==> src/rtl/mem_access_ctrl_pkg.sv <==
// Shared definitions for the memory access controller: bus widths, size and
// state encodings, timeout default, and alignment/store-format helpers.
package mem_access_ctrl_pkg;

    localparam int WORD_WIDTH      = 32;
    localparam int ADDR_WIDTH      = 32;
    localparam int TIMEOUT_DEFAULT = 64;

    typedef enum logic [1:0] {
        SIZE_BYTE = 2'b00,
        SIZE_HALF = 2'b01,
        SIZE_WORD = 2'b10,
        SIZE_RSVD = 2'b11
    } mem_size_e;

    typedef enum logic [1:0] {
        ST_IDLE = 2'b00,
        ST_BUSY = 2'b01,
        ST_DONE = 2'b10
    } state_e;

    // Natural alignment: bytes anywhere, halves on even, words on 4-byte.
    function automatic logic is_aligned(input mem_size_e size, input logic [1:0] addr_lo);
        logic ok;
        case (size)
            SIZE_BYTE: ok = 1'b1;
            SIZE_HALF: ok = (addr_lo[0] == 1'b0);
            SIZE_WORD: ok = (addr_lo == 2'b00);
            default:   ok = 1'b0;
        endcase
        return ok;
    endfunction

    // Byte enables for a store of the given size at the given byte offset.
    function automatic logic [3:0] store_be(input mem_size_e size, input logic [1:0] addr_lo);
        logic [3:0] be;
        case (size)
            SIZE_BYTE: be = 4'b0001 << addr_lo;
            SIZE_HALF: begin
                if (addr_lo[1]) begin
                    be = 4'b1100;
                end else begin
                    be = 4'b0011;
                end
            end
            SIZE_WORD: be = 4'b1111;
            default:   be = 4'b0000;
        endcase
        return be;
    endfunction

    // Replicate sub-word store data across every lane so byte enables pick it.
    function automatic logic [WORD_WIDTH-1:0] store_data(input mem_size_e size,
                                                         input logic [WORD_WIDTH-1:0] wdata);
        logic [WORD_WIDTH-1:0] d;
        case (size)
            SIZE_BYTE: d = {4{wdata[7:0]}};
            SIZE_HALF: d = {2{wdata[15:0]}};
            default:   d = wdata;
        endcase
        return d;
    endfunction

endpackage

==> src/rtl/mem_access_ctrl_load_align.sv <==
// Load formatter: picks the addressed byte/half out of a DRAM word and
// sign- or zero-extends it to a full word. Purely combinational.
module load_align
    import mem_access_ctrl_pkg::*;
(
    input  logic [WORD_WIDTH-1:0] rdata,
    input  logic [1:0]            addr,
    input  mem_size_e             size,
    input  logic                  sign,
    output logic [WORD_WIDTH-1:0] word
);

    logic [7:0]  byte_s;
    logic [15:0] half_s;

    // Select the byte lane addressed by the low address bits.
    always_comb begin
        byte_s = 8'h00;
        case (addr)
            2'b00:   byte_s = rdata[7:0];
            2'b01:   byte_s = rdata[15:8];
            2'b10:   byte_s = rdata[23:16];
            2'b11:   byte_s = rdata[31:24];
            default: byte_s = 8'h00;
        endcase
    end

    // Select the half lane; addr[0] is guaranteed zero for legal halves.
    always_comb begin
        half_s = 16'h0000;
        if (addr[1]) begin
            half_s = rdata[31:16];
        end else begin
            half_s = rdata[15:0];
        end
    end

    // Extend the selected lane to a full word.
    always_comb begin
        word = '0;
        case (size)
            SIZE_BYTE: word = {{24{sign & byte_s[7]}}, byte_s};
            SIZE_HALF: word = {{16{sign & half_s[15]}}, half_s};
            SIZE_WORD: word = rdata;
            default:   word = '0;
        endcase
    end

endmodule

==> src/rtl/mem_access_ctrl.sv <==
// MEM-stage memory access controller: turns EX/MEM load/store requests into a
// single held DRAM transaction, stalls the pipeline while it is outstanding,
// formats load data, and flags misaligned accesses and DRAM timeouts.
module mem_access_ctrl
    import mem_access_ctrl_pkg::*;
#(
    parameter int TIMEOUT_CYCLES = TIMEOUT_DEFAULT
) (
    input  logic                  clk,
    input  logic                  rst,
    input  logic                  ex_mem_re,
    input  logic                  ex_mem_we,
    input  logic [ADDR_WIDTH-1:0] ex_mem_addr,
    input  logic [WORD_WIDTH-1:0] ex_mem_wdata,
    input  logic [1:0]            ex_mem_size,
    input  logic                  ex_mem_sign,
    output logic                  dram_req,
    output logic                  dram_we,
    output logic [ADDR_WIDTH-1:0] dram_addr,
    output logic [WORD_WIDTH-1:0] dram_wdata,
    output logic [3:0]            dram_be,
    input  logic [WORD_WIDTH-1:0] dram_rdata,
    input  logic                  dram_ack,
    output logic [WORD_WIDTH-1:0] mem_data,
    output logic                  mem_stall,
    output logic                  mem_misalign,
    output logic                  mem_fault
);

    localparam int CNT_W = (TIMEOUT_CYCLES > 1) ? $clog2(TIMEOUT_CYCLES) : 1;

    state_e                state_r;
    state_e                state_nxt_s;
    mem_size_e             size_s;
    logic                  req_s;
    logic                  legal_s;
    logic                  timeout_s;
    logic [CNT_W-1:0]      cnt_r;
    logic [1:0]            ld_addr_lo_r;
    mem_size_e             ld_size_r;
    logic                  ld_sign_r;
    logic                  ld_is_load_r;
    logic [WORD_WIDTH-1:0] align_word_s;

    assign size_s    = mem_size_e'(ex_mem_size);
    assign req_s     = ex_mem_re | ex_mem_we;
    assign legal_s   = is_aligned(size_s, ex_mem_addr[1:0]);
    assign timeout_s = (cnt_r == CNT_W'(TIMEOUT_CYCLES - 1));

    load_align u_load_align (
        .rdata (dram_rdata),
        .addr  (ld_addr_lo_r),
        .size  (ld_size_r),
        .sign  (ld_sign_r),
        .word  (align_word_s)
    );

    // State register.
    always_ff @(posedge clk or posedge rst) begin
        if (rst) begin
            state_r <= ST_IDLE;
        end else begin
            state_r <= state_nxt_s;
        end
    end

    // Next-state logic; an ack in the timeout cycle still counts as success.
    always_comb begin
        state_nxt_s = state_r;
        case (state_r)
            ST_IDLE: begin
                if (req_s && legal_s) begin
                    state_nxt_s = ST_BUSY;
                end else begin
                    state_nxt_s = ST_IDLE;
                end
            end
            ST_BUSY: begin
                if (dram_ack || timeout_s) begin
                    state_nxt_s = ST_DONE;
                end else begin
                    state_nxt_s = ST_BUSY;
                end
            end
            ST_DONE: state_nxt_s = ST_IDLE;
            default: state_nxt_s = ST_IDLE;
        endcase
    end

    // Pipeline stall: raised as soon as a legal request shows up, held while busy.
    always_comb begin
        mem_stall = 1'b0;
        case (state_r)
            ST_IDLE: mem_stall = req_s & legal_s;
            ST_BUSY: mem_stall = 1'b1;
            ST_DONE: mem_stall = 1'b0;
            default: mem_stall = 1'b0;
        endcase
    end

    // Registered DRAM command, load result, status pulses and busy counter.
    always_ff @(posedge clk or posedge rst) begin
        if (rst) begin
            dram_req     <= 1'b0;
            dram_we      <= 1'b0;
            dram_addr    <= '0;
            dram_wdata   <= '0;
            dram_be      <= 4'b0000;
            mem_data     <= '0;
            mem_misalign <= 1'b0;
            mem_fault    <= 1'b0;
            cnt_r        <= '0;
            ld_addr_lo_r <= 2'b00;
            ld_size_r    <= SIZE_BYTE;
            ld_sign_r    <= 1'b0;
            ld_is_load_r <= 1'b0;
        end else begin
            mem_misalign <= 1'b0;
            mem_fault    <= 1'b0;
            case (state_r)
                ST_IDLE: begin
                    if (req_s && legal_s) begin
                        // A simultaneous read and write is a store.
                        dram_req     <= 1'b1;
                        dram_we      <= ex_mem_we;
                        dram_addr    <= {ex_mem_addr[ADDR_WIDTH-1:2], 2'b00};
                        dram_wdata   <= store_data(size_s, ex_mem_wdata);
                        dram_be      <= ex_mem_we ? store_be(size_s, ex_mem_addr[1:0]) : 4'b1111;
                        cnt_r        <= '0;
                        ld_addr_lo_r <= ex_mem_addr[1:0];
                        ld_size_r    <= size_s;
                        ld_sign_r    <= ex_mem_sign;
                        ld_is_load_r <= ~ex_mem_we;
                    end else if (req_s) begin
                        mem_misalign <= 1'b1;
                        mem_data     <= '0;
                    end
                end
                ST_BUSY: begin
                    if (dram_ack) begin
                        dram_req <= 1'b0;
                        dram_we  <= 1'b0;
                        if (ld_is_load_r) begin
                            mem_data <= align_word_s;
                        end
                    end else if (timeout_s) begin
                        dram_req  <= 1'b0;
                        dram_we   <= 1'b0;
                        mem_fault <= 1'b1;
                        mem_data  <= '0;
                    end else begin
                        cnt_r <= cnt_r + CNT_W'(1);
                    end
                end
                default: begin
                    cnt_r <= '0;
                end
            endcase
        end
    end

endmodule

==> config.mk <==
export PLATFORM = asap7
export DESIGN_NAME = mem_access_ctrl
export DESIGN_NICKNAME = d
export VERILOG_FILES = /design/src/rtl/mem_access_ctrl_pkg.sv /design/src/rtl/mem_access_ctrl_load_align.sv /design/src/rtl/mem_access_ctrl.sv
export SDC_FILE = /design/constraint.sdc
export NUM_CORES = 1
export LEC_CHECK = 0
export BUFFER_PORTS_ARGS = -buffer_cell BUFx3_ASAP7_75t_R
export CORE_MARGIN = 1.5
export CORE_UTILIZATION = 48
export CORNER = BC
export DETAILED_ROUTE_END_ITERATION = 10
export PLACE_DENSITY = 0.78
export RECOVER_POWER = 100
export SYNTH_ARGS = -nofsm -noshare
export SYNTH_HDL_FRONTEND = slang
export SYNTH_SLANG_ARGS = --single-unit
==> constraint.sdc <==
# times in ps, capacitances in fF
create_clock -name clk -period 265 [get_ports clk]
set_clock_uncertainty 5 [all_clocks]
set_input_delay 39.75 -clock clk [delete_from_list [all_inputs] [get_ports clk]]
set_output_delay 39.75 -clock clk [all_outputs]
set_load 2 [all_outputs]
==> impl_results.md, run 1 <==
* Status: completed
* Seq cells post-synth at 116
* Tmin final at 254 ps
* Peak VDD IR at about 0.0087 V
* R2R Path Start: cnt_r[0]$_DFFE_PP0P_
* Worst EP required at 314 ps
* Clock latency on the worst-skew pair at about 60 ps
* Worst Path Buf+Inv at 0
* Drt wl/cell at 1.99 um
* Hold wc startpoint: ex_mem_addr[0]
* Area grow syn2layout at 39.6%
* Die footprint at between 200 and 300 um2
* Adder-Cell Fraction of Synth Area at 0
* CP max-delay cell: OR4x1
* Crit path capture type: register
* Post-synth top area cell: DFFASRHQNx1
* Sink Count at about 120
* Initial Util at 0.491
* Slew @ Worst Pin at approximately 230 ps
* Root Buffer: BUFx4
* Grt total ovfl at 0
* HP Class: in -> reg
* Synth Instances at roughly 660
* Final ANT Viol Nets at 0
* Top cells by area, synth: DFFASRHQNx1 48%, AO21x1 8.3%, OA21x2 7.2%, INVx1 6.5%, AOI21x1 5.0%
* Critical path type: reg -> reg
* Fin Setup TNS at 0 ps
* Endpoints failing setup at 0
* First-pass detailed-route iteration total at 4
* CTS Buffer Depth at 2
* Power, Total at about 0.003 W
* Critical path peak fanout at 16
* Synth top area share at 0.483
* Post-CTS resize count at 0
* Via density at 6.55
* PortBufs at 206
* Post-route insts no fill at 1,200
* Final WL at roughly 2400 um
* Pwr dens at 24,300 nW/um2
* Max Used Layer: M5
* Core Rows at 50
* Seq/Total Area, Yosys at 0.483
* CORE AREA at 185 um2
* Placed cells at 1,056
* Slew Viols, Final at 0
* Final Worst Setup Slack at 10.6 ps
* Clock transition at the registers of the reported paths at between 10 and 15 ps
* Die height at 16.8 um
* Peak Freq at 3930 MHz
* Share of cells above drive strength 1 at 0.456
* Detailed-route via count at between 7,000 and 8,000
* Final Cycle Share at 0.960
* First-pass GRT wire length at 3700 um
* CTS tree: built
* CP Cell Sequence: OR2x4 -> OR5x2 -> AND3x2 -> OR4x1 -> AO22x1
* Worst slew margin at 0.278
* Pin count of the biggest net entering global routing at between 40 and 50
* DR iter-0 viols at roughly 180
* Post-Syn Area at 91.0 um2
* Combinational family with the most area after synthesis: compound AO/OA/AOI/OAI gates
* Crit-path max cell delay at slightly above 60 ps
* YS warnings at 1
* M3 WL post-DR at around 1100 um
* Total CTS buffers at 17
* DRC Markers at 0
* Mean Syn Cell Area at between 0.1 and 0.15 um2
* Final GP Congestion at 0.597
* XOR/XNOR Fraction of Synth Area at 0
* CP arrival at 304 ps
* Setup WS pre-CTS at between 10 and 15 ps
* Unrepaired setup endpoints after global routing: false
* Final number of hold-violating endpoints at 0
* Htree depth at 4
* Post-CTS setup buffer count at 0
* Routed length on M2 at 784 um
* Ports at 209
* Final Util at 0.686
* Number of global-route vias before repair at about 7,300
* Cell variety after synth at 36
* Top cell family by delay on the critical path: simple AND/OR/NAND/NOR gates
* Die width at 16.8 um
* Max cap viols at 0
* Gr usage total at 0.102
* Simple logic cell fraction of the synthesized area at 0.109
* Detailed Place HPWL at around 1700 um
* CP startpoint: cnt_r[0]$_DFFE_PP0P_
* M4 WL at between 300 and 400 um
* Leakage at 65.1 nW
* # diodes at 0
* Nets at roughly 1,200
* Complex-gate fraction of the synthesized area at 0.303
* Startpoint Class: register
==> registers in the layout (all words and copies together) (netlist names) <==
| signal | flops |
|---|---|
| dram_be | 4 |
| ld_size_r | 2 |
| ld_is_load_r | 1 |
| ld_addr_lo_r | 2 |
| dram_addr | 30 |
| ld_sign_r | 1 |
| dram_req | 1 |
| mem_fault | 1 |
| dram_we | 1 |
| mem_misalign | 1 |
| state_r | 2 |
| cnt_r | 6 |
| dram_wdata | 32 |
| mem_data | 32 |
==> tightest hold or removal path, stage by stage <==
cell and delay [ps]:
BUFx2 11, BUFx3 14, OA21x2 16
==> cell usage in the layout (no fill, tap or decap), types with 22 or more instances in the layout <==
cell type and n:
BUFx2 225, INVx1 135, DFFASRHQNx1 116, TIEHIx1 116, BUFx3 109, AO21x1 86
OA21x2 64, NAND2x1 43, AOI21x1 39, OA211x2 22
==> synth_stat cells, drive strengths merged <==
library cell,number
OA211,22
AO22,16
OA21,64
NAND2,44
OR2,12
AND4,1
OAI21,8
INV,135
OR4,3
OR3,14
AND2,16
AND5,1
TIEHI,1
AO221,9
TIELO,1
AO222,7
AOI211,1
BUF,44
AO21,86
AO211,1
OR5,1
DFFASRHQN,116
AOI21,39
NOR2,6
AND3,10
AO32,2
NAND3,1
==> routing by layer <==
| metal | global-route usage | up-vias |
|---|---|---|
| M7 | 0 | - |
| M6 | 0 | 0 |
| M5 | 0.0366 | 0 |
| M4 | 0.0544 | 113 |
| M3 | 0.196 | 607 |
| M2 | 0.216 | 4214 |
| M1 | - | 2927 |
==> report_power, final <==
group	leakage, nW	internal (W)	switching, W
combinational	46.7	0.000629	0.000654
clock	5.08	0.000522	0.000301
sequential	13.4	0.000867	0.000113
total	65.1	0.00202	0.00107
==> layout make-up <==
| cell class | count | area (um2) |
|---|---|---|
| fillers | 1036 | 58.2 |
| flip-flops and latches | 116 | 44.0 |
| multi-input cells | 365 | 37.5 |
| repair buffers | 334 | 26.0 |
| inverters | 135 | 5.90 |
| tie cells | 118 | 5.16 |
| clock buffers | 24 | 4.78 |
| well taps | 100 | 2.92 |
| clock inverters | 8 | 0.714 |
==> final timing paths <==
kind	end	slack, ps	cells after the start
max reg2reg	mem_data[15]$_DFFE_PP0P_	11	5
min	ld_addr_lo_r[0]$_DFFE_PP0P_	3	3
max	mem_data[15]$_DFFE_PP0P_	11	5
min in group asynchronous	mem_data[21]$_DFFE_PP0P_	41	3
max in group asynchronous	dram_wdata[31]$_DFFE_PP0P_	104	4
min reg2reg	dram_req$_DFFE_PP0P_	34	1
==> per-stage QoR <==
stage,hold slack (ps),cell area (um2)
after global routing,0.106,127
after detailed placement,33.6,115
after global placement,33.7,115
final,2.72,127
after CTS,0.150,128
after floorplan,32.2,96.1
==> cell families (layout without fill, tap and decap cells) <==
family	Yosys count	after routing
flops	116	116
other cells	2	118
buf+inv	179	501
compound gates	255	255
simple gates	109	110
==> timing repair <==
item / in CTS / in global routing
hold buffers: 104 / 7
endpoints found under the hold margin: 76 / 7
setup endpoints to repair: 0 / 1
Power figures use the tool's default switching activity.
==> run 2: changes to the inputs <==
ABC_AREA = 1   (was default)
CORE_UTILIZATION = 49   (was 48)
MAX_ROUTING_LAYER = M5   (was default)
==> impl_results.md, run 2 <==
* Core Rows at 53
* Die footprint at just over 300 um2
* Async S/R FF share, synth at 1.00
* Final WL at around 2400 um
* Most common cell after layout, fill and taps aside: BUFx2
* CP Cell Sequence: AND2x2 -> INVx1 -> OR2x2 -> BUFx2 -> NAND2x1 -> OA21x2
* Synth top area share at 0.430
* Switching Share at 0.403
* DR iter-0 viols at roughly 110
* Post-synth top area cell: DFFASRHQNx1
* Final ANT Viol Nets at 0
* Clock latency on the worst-skew pair at between 60 and 70 ps
* Peak VDD IR at between 0.006 and 0.007 V
* Detailed-route via count at ~8,000
* Flop pwr share at 0.306
* Dominant synthesized flop cell: DFFASRHQNx1
* Total CTS buffers at 17
* Final number of hold-violating endpoints at 0
* Tmin final at 249 ps
* Detailed Place HPWL at 1860 um
* HP Class: in -> reg
* Unrepaired setup endpoints after global routing: false
* R2R setup slack at ~16 ps
* CTS tree: built
* Most frequent cells in the layout: 191 x BUFx2, 159 x INVx1, 116 x DFFASRHQNx1, 116 x TIEHIx1, 115 x BUFx3
* Largest registers: dram_wdata x32, mem_data x32, dram_addr x30
* Power, Total at 0.00315 W
* P_sw at between 0.001 and 0.0015 W
* Clock transition at the registers of the reported paths at 12 ps
* Fin Setup TNS at 0 ps
* Footprint of the multi-input gates at roughly 46 um2
* Crit path capture type: register
* Slew @ Worst Pin at about 230 ps
* Final Util at 0.654
* Worst EP required at about 310 ps
* Pin count of the biggest net entering global routing at 38
* Gr usage total at 0.129
* Endpoints failing setup at 0
* Htree depth at 4
* Ports at ~210
* Fill cell count at ~1,200
* Initial Util at 0.496
* # diodes at 0
* Nets at 1,274
* Post-CTS resize count at 0
* CTS Buffer Depth at 2
* Mean Syn Cell Area at between 0.1 and 0.15 um2
* Post-synth top cells: 158 x INVx1, 116 x DFFASRHQNx1, 111 x NAND2x1
* DRC Markers at 0
* CP max-delay cell: DFFASRHQNx1
* Root Buffer: BUFx4
* Area grow syn2layout at 31.9%
* Number of global-route vias before repair at about 7,600
* Die height at between 15 and 20 um
* Sequential cell area at 44.0 um2
* CORE AREA at roughly 210 um2
* Cell variety after synth at 30
* Final GP Congestion at ~0.62
* First-pass detailed-route iteration total at 4
* Critical path type: reg -> reg
* Max cap viols at 0
* Drt wl/cell at ~1.9 um
* Post-Syn Area at ~100 um2
* Slew Viols, Final at 0
* Die width at 17.4 um
* Pwr dens at ~23,000 nW/um2
* Seq/Total Area, Yosys at 0.430
* Share of cells above drive strength 1 at 0.358
* Crit-path max cell delay at roughly 55 ps
* Via density at approximately 6.2
* Internal at 0.00188 W
* Peak Freq at between 4000 and 5000 MHz
* First-pass GRT wire length at 3840 um
* Hold Buf Count CTS at 79
* Synth Instances at approximately 770
* Sink Count at around 120
* CP arrival at between 200 and 300 ps
* Post-CTS setup buffer count at 0
* Worst slew margin at 0.267
* Combinational Power Share at 0.450
* PortBufs at approximately 210
* Grt total ovfl at 0
* YS warnings at 1
* Startpoint Class: register
* Status: completed
* Seq cells post-synth at roughly 120
* Critical path peak fanout at 27
* Final Cycle Share at 0.940
* Leakage at 66.9 nW
* Count leader, synth: INVx1
* Top cells by area, synth: DFFASRHQNx1 43%, OAI21x1 11%, NAND2x1 9.5%, INVx1 6.8%, OA21x2 5.4%
* Clock share of power at 0.245
[run 2: changes by cell type after synthesis, moves of 20 or more]
cell     change
AO21x1      -41
AOI21x1     -20
BUFx2       -20
INVx1       +23
NAND2x1     +67
NOR2x1      +45
OAI21x1     +85
OAI22x1     +23
[run 2: power groups by stage]
stage	clock network (W)	logic (W)	registers (W)
CTS	0.000780	0.00151	0.000965
detailed placement	0	0.00148	0.000975
floorplan	0	0.00109	0.000961
finish	0.000772	0.00142	0.000964
global placement	0	0.00147	0.000972
global route	0.000803	0.00149	0.000975
[run 2: cell type report]
| type | instances | area share |
|---|---|---|
| clock inverter | 12 | 0.00822 |
| tie | 118 | 0.0383 |
| inverter | 162 | 0.0532 |
| timing repair buffer | 309 | 0.181 |
| clock buffer | 20 | 0.0297 |
| multi-input combinational | 446 | 0.340 |
| tap | 106 | 0.0229 |
| sequential | 116 | 0.326 |
[run 2: worst paths after layout]
check | start | cells past startpoint | to
max | state_r[0]$_DFF_PP0_ | 6 | dram_wdata[1]$_DFFE_PP0P_
max reg2reg | state_r[0]$_DFF_PP0_ | 6 | dram_wdata[1]$_DFFE_PP0P_
min in group asynchronous | rst | 3 | mem_data[12]$_DFFE_PP0P_
min | dram_rdata[3] | 5 | mem_data[3]$_DFFE_PP0P_
max in group asynchronous | rst | 4 | dram_addr[23]$_DFFE_PP0P_
min reg2reg | dram_req$_DFFE_PP0P_ | 1 | dram_req$_DFFE_PP0P_
[run 2: worst max-delay path, delay by kind of cell, from the launching register on]
kind            cells  cell delay (ps)
buf+inv             2               65
compound gates      1               18
simple gates        3               79
flops               1               55
[run 2: kinds of logic after synthesis]
family / share of synthesized area
AOI/OAI and AO/OA: 0.277
other: 0.000855
and+or+nand+nor: 0.173
DFF: 0.430
buffers and inverters: 0.120
[run 2: through the flow]
stage               instance area (um2)  hold slack (ps)  worst slack [ps]  cells
finish                              135             2.50              15.8   1289
global route                        135            0.363              8.35   1289
CTS                                 137            0.111              16.5   1288
detailed placement                  126             34.0              35.2   1177
global placement                    126             33.7              36.8   1177
floorplan                           107             31.9              5.54    890
[run 2: layer usage]
metal | GRT usage | wire length, um | up-vias | part of all wire
M1 | - | - | 3107 | -
M2 | 0.209 | 845 | 4281 | 0.35
M3 | 0.191 | 1160 | 516 | 0.47
M4 | 0.0513 | 321 | 115 | 0.13
M5 | 0.0368 | 115 | 0 | 0.047
M6 | - | 0 | 0 | 0
M7 | - | 0 | - | 0
==> run 3: changes to the inputs <==
CORE_UTILIZATION = 50   (was 49)
CTS_BUF_LIST = BUFx4_ASAP7_75t_R   (was default)
PLACE_DENSITY = 0.8   (was 0.78)
REMOVE_ABC_BUFFERS = 1   (was default)
==> impl_results.md, run 3 (synthesis results as in run 2) <==
* Grt total ovfl at 0
* R2R Path Start: cnt_r[0]$_DFFE_PP0P_
* Clock share of power at 0.182
* Endpoint, Worst Hold: dram_wdata[7]$_DFFE_PP0P_
* PortBufs at between 200 and 250
* Worst slew margin at 0.341
* Final ANT Viol Nets at 0
* Die width at approximately 17 um
* Status: completed
* Switching Share at 0.440
* Final number of hold-violating endpoints at 0
* Placed cells at approximately 1,200
* CORE AREA at 200 um2
* Endpoints failing setup at 0
* Slew Viols, Final at 0
* RR Endpoint: mem_data[2]$_DFFE_PP0P_
* CTS Buffer Depth at 2
* Critical path type: reg -> reg
* HP Class: in -> reg
* DRC Markers at 0
* Ports at about 210
* Leakage at between 60 and 70 nW
* Unrepaired setup endpoints after global routing: false
* Htree depth at 4
* Most common cell after layout, fill and taps aside: BUFx2
* Detailed-route via count at 8,004
* Post-route insts no fill at between 1,000 and 1,500
* Area grow syn2layout at 30.6%
* CP arrival at 293 ps
* First-pass detailed-route iteration total at 4
* Fill cell count at approximately 1,100
* Max cap viols at 0
* Critical path peak fanout at 14
* WHS Path Cells at 3
* Root Buffer: BUFx4
* Largest registers: dram_wdata x32, mem_data x32, dram_addr x30
* Crit path capture type: register
* Nets at approximately 1,300
* Sink Count at around 120
* Drt wl/cell at roughly 1.9 um
* P_sw at around 0.0013 W
* Internal at ~0.0016 W
* Number of global-route vias before repair at between 7,000 and 8,000
* Core Rows at 52
* Gr usage total at 0.127
* Final GP Congestion at 0.656
* DR iter-0 viols at 156
* Peak VDD IR at a little over 0.007 V
* Startpoint Class: register
* Die footprint at approximately 300 um2
* CTS tree: built
* # diodes at 0
* Hold WS at about 3.1 ps
* Die height at ~17 um
* Final Cycle Share at 0.937
* Via density at ~6.3
* Pwr dens at between 20,000 and 25,000 nW/um2
* R2R setup slack at ~17 ps
* Slew @ Worst Pin at about 210 ps
* Total CTS buffers at 17
* Most frequent cells in the layout: 169 x BUFx2, 158 x INVx1, 117 x BUFx3
* Flop pwr share at 0.334
* R2R depth at 8
* Tmin final at around 250 ps
* Share of cells above drive strength 1 at 0.349
* Peak Freq at just over 4000 MHz
* Combinational Power Share at 0.484
* First-pass GRT wire length at 3780 um
* Pin count of the biggest net entering global routing at 42
* Post-CTS setup buffer count at 0
* Initial Util at 0.511
* Clock latency on the worst-skew pair at 55 ps
* Clock transition at the registers of the reported paths at approximately 19 ps
* Worst EP required at roughly 310 ps
* Final WL at 2410 um
* Detailed Place HPWL at ~1800 um
* Hold wc startpoint: ex_mem_wdata[7]
run 3: worst max-delay path: stages (launching register included):
cell and delay [ps]:
DFFASRHQNx1 58, NOR2x2 20, NAND3x1 20, NOR2x1 22
AOI21x1 24, INVx2 11, NAND2x1 29, BUFx3 35
OAI21x1 9
run 3: area by class of cell:
type | count | area, um2 | area share
multi-input cells | 446 | 45.9 | 0.344
flip-flops and latches | 116 | 44.0 | 0.329
repair buffers | 292 | 23.4 | 0.175
inverters | 162 | 7.19 | 0.0538
tie cells | 118 | 5.16 | 0.0387
clock inverters | 15 | 3.09 | 0.0231
well taps | 104 | 3.03 | 0.0227
clock buffers | 17 | 1.74 | 0.0130
run 3: power by group through the flow:
stage / Sequential (W) / Combinational [W] / Clock, W
2_1_floorplan: 0.000998 / 0.000997 / 0
3_3_place_gp: 0.000984 / 0.00146 / 0
3_5_place_dp: 0.000987 / 0.00147 / 0
4_1_cts: 0.000972 / 0.00149 / 0.000536
5_1_grt: 0.000983 / 0.00148 / 0.000557
6_report: 0.000972 / 0.00141 / 0.000531
run 3: layer usage:
metal  vias up  share of wire  track usage  wire length (um)
M7           -              0            -                 0
M1        3073              -            -                 -
M2        4264           0.35        0.214               854
M6           0              0            -                 0
M5           0          0.049       0.0371               118
M4         122           0.13       0.0475               319
M3         545           0.46        0.181              1120
run 3: worst max-delay path by stage:
stage                         start                         to  slack, ps  cells after the start
2_1_floorplan  cnt_r[0]$_DFFE_PP0P_    mem_data[0]$_DFFE_PP0P_        -84                      8
3_3_place_gp         ex_mem_size[0]  dram_addr[11]$_DFFE_PP0P_         36                      9
3_5_place_dp         ex_mem_size[0]  dram_wdata[2]$_DFFE_PP0P_         36                      9
4_1_cts        state_r[0]$_DFF_PP0_                  mem_stall         18                      5
5_1_grt        cnt_r[0]$_DFFE_PP0P_    mem_data[2]$_DFFE_PP0P_          9                      8
6_report       cnt_r[0]$_DFFE_PP0P_    mem_data[2]$_DFFE_PP0P_         17                      8
run 3: timing repair:
| action | CTS | global route |
|---|---|---|
| hold buffers | 46 | 14 |
| hold endpoints to repair | 46 | 14 |
| resized for setup | 0 | 0 |
run 3: per-stage QoR:
step | area [um2] | total power (W) | util | setup TNS [ps] | setup WS, ps
global route | 134 | 0.00302 | 0.667 | 0 | 8.84
floorplan | 102 | 0.00199 | - | -7243 | -84.0
detailed placement | 126 | 0.00246 | 0.630 | 0 | 35.5
global placement | 126 | 0.00245 | 0.630 | 0 | 35.9
CTS | 134 | 0.00300 | 0.671 | 0 | 18.3
finish | 134 | 0.00291 | 0.667 | 0 | 16.7
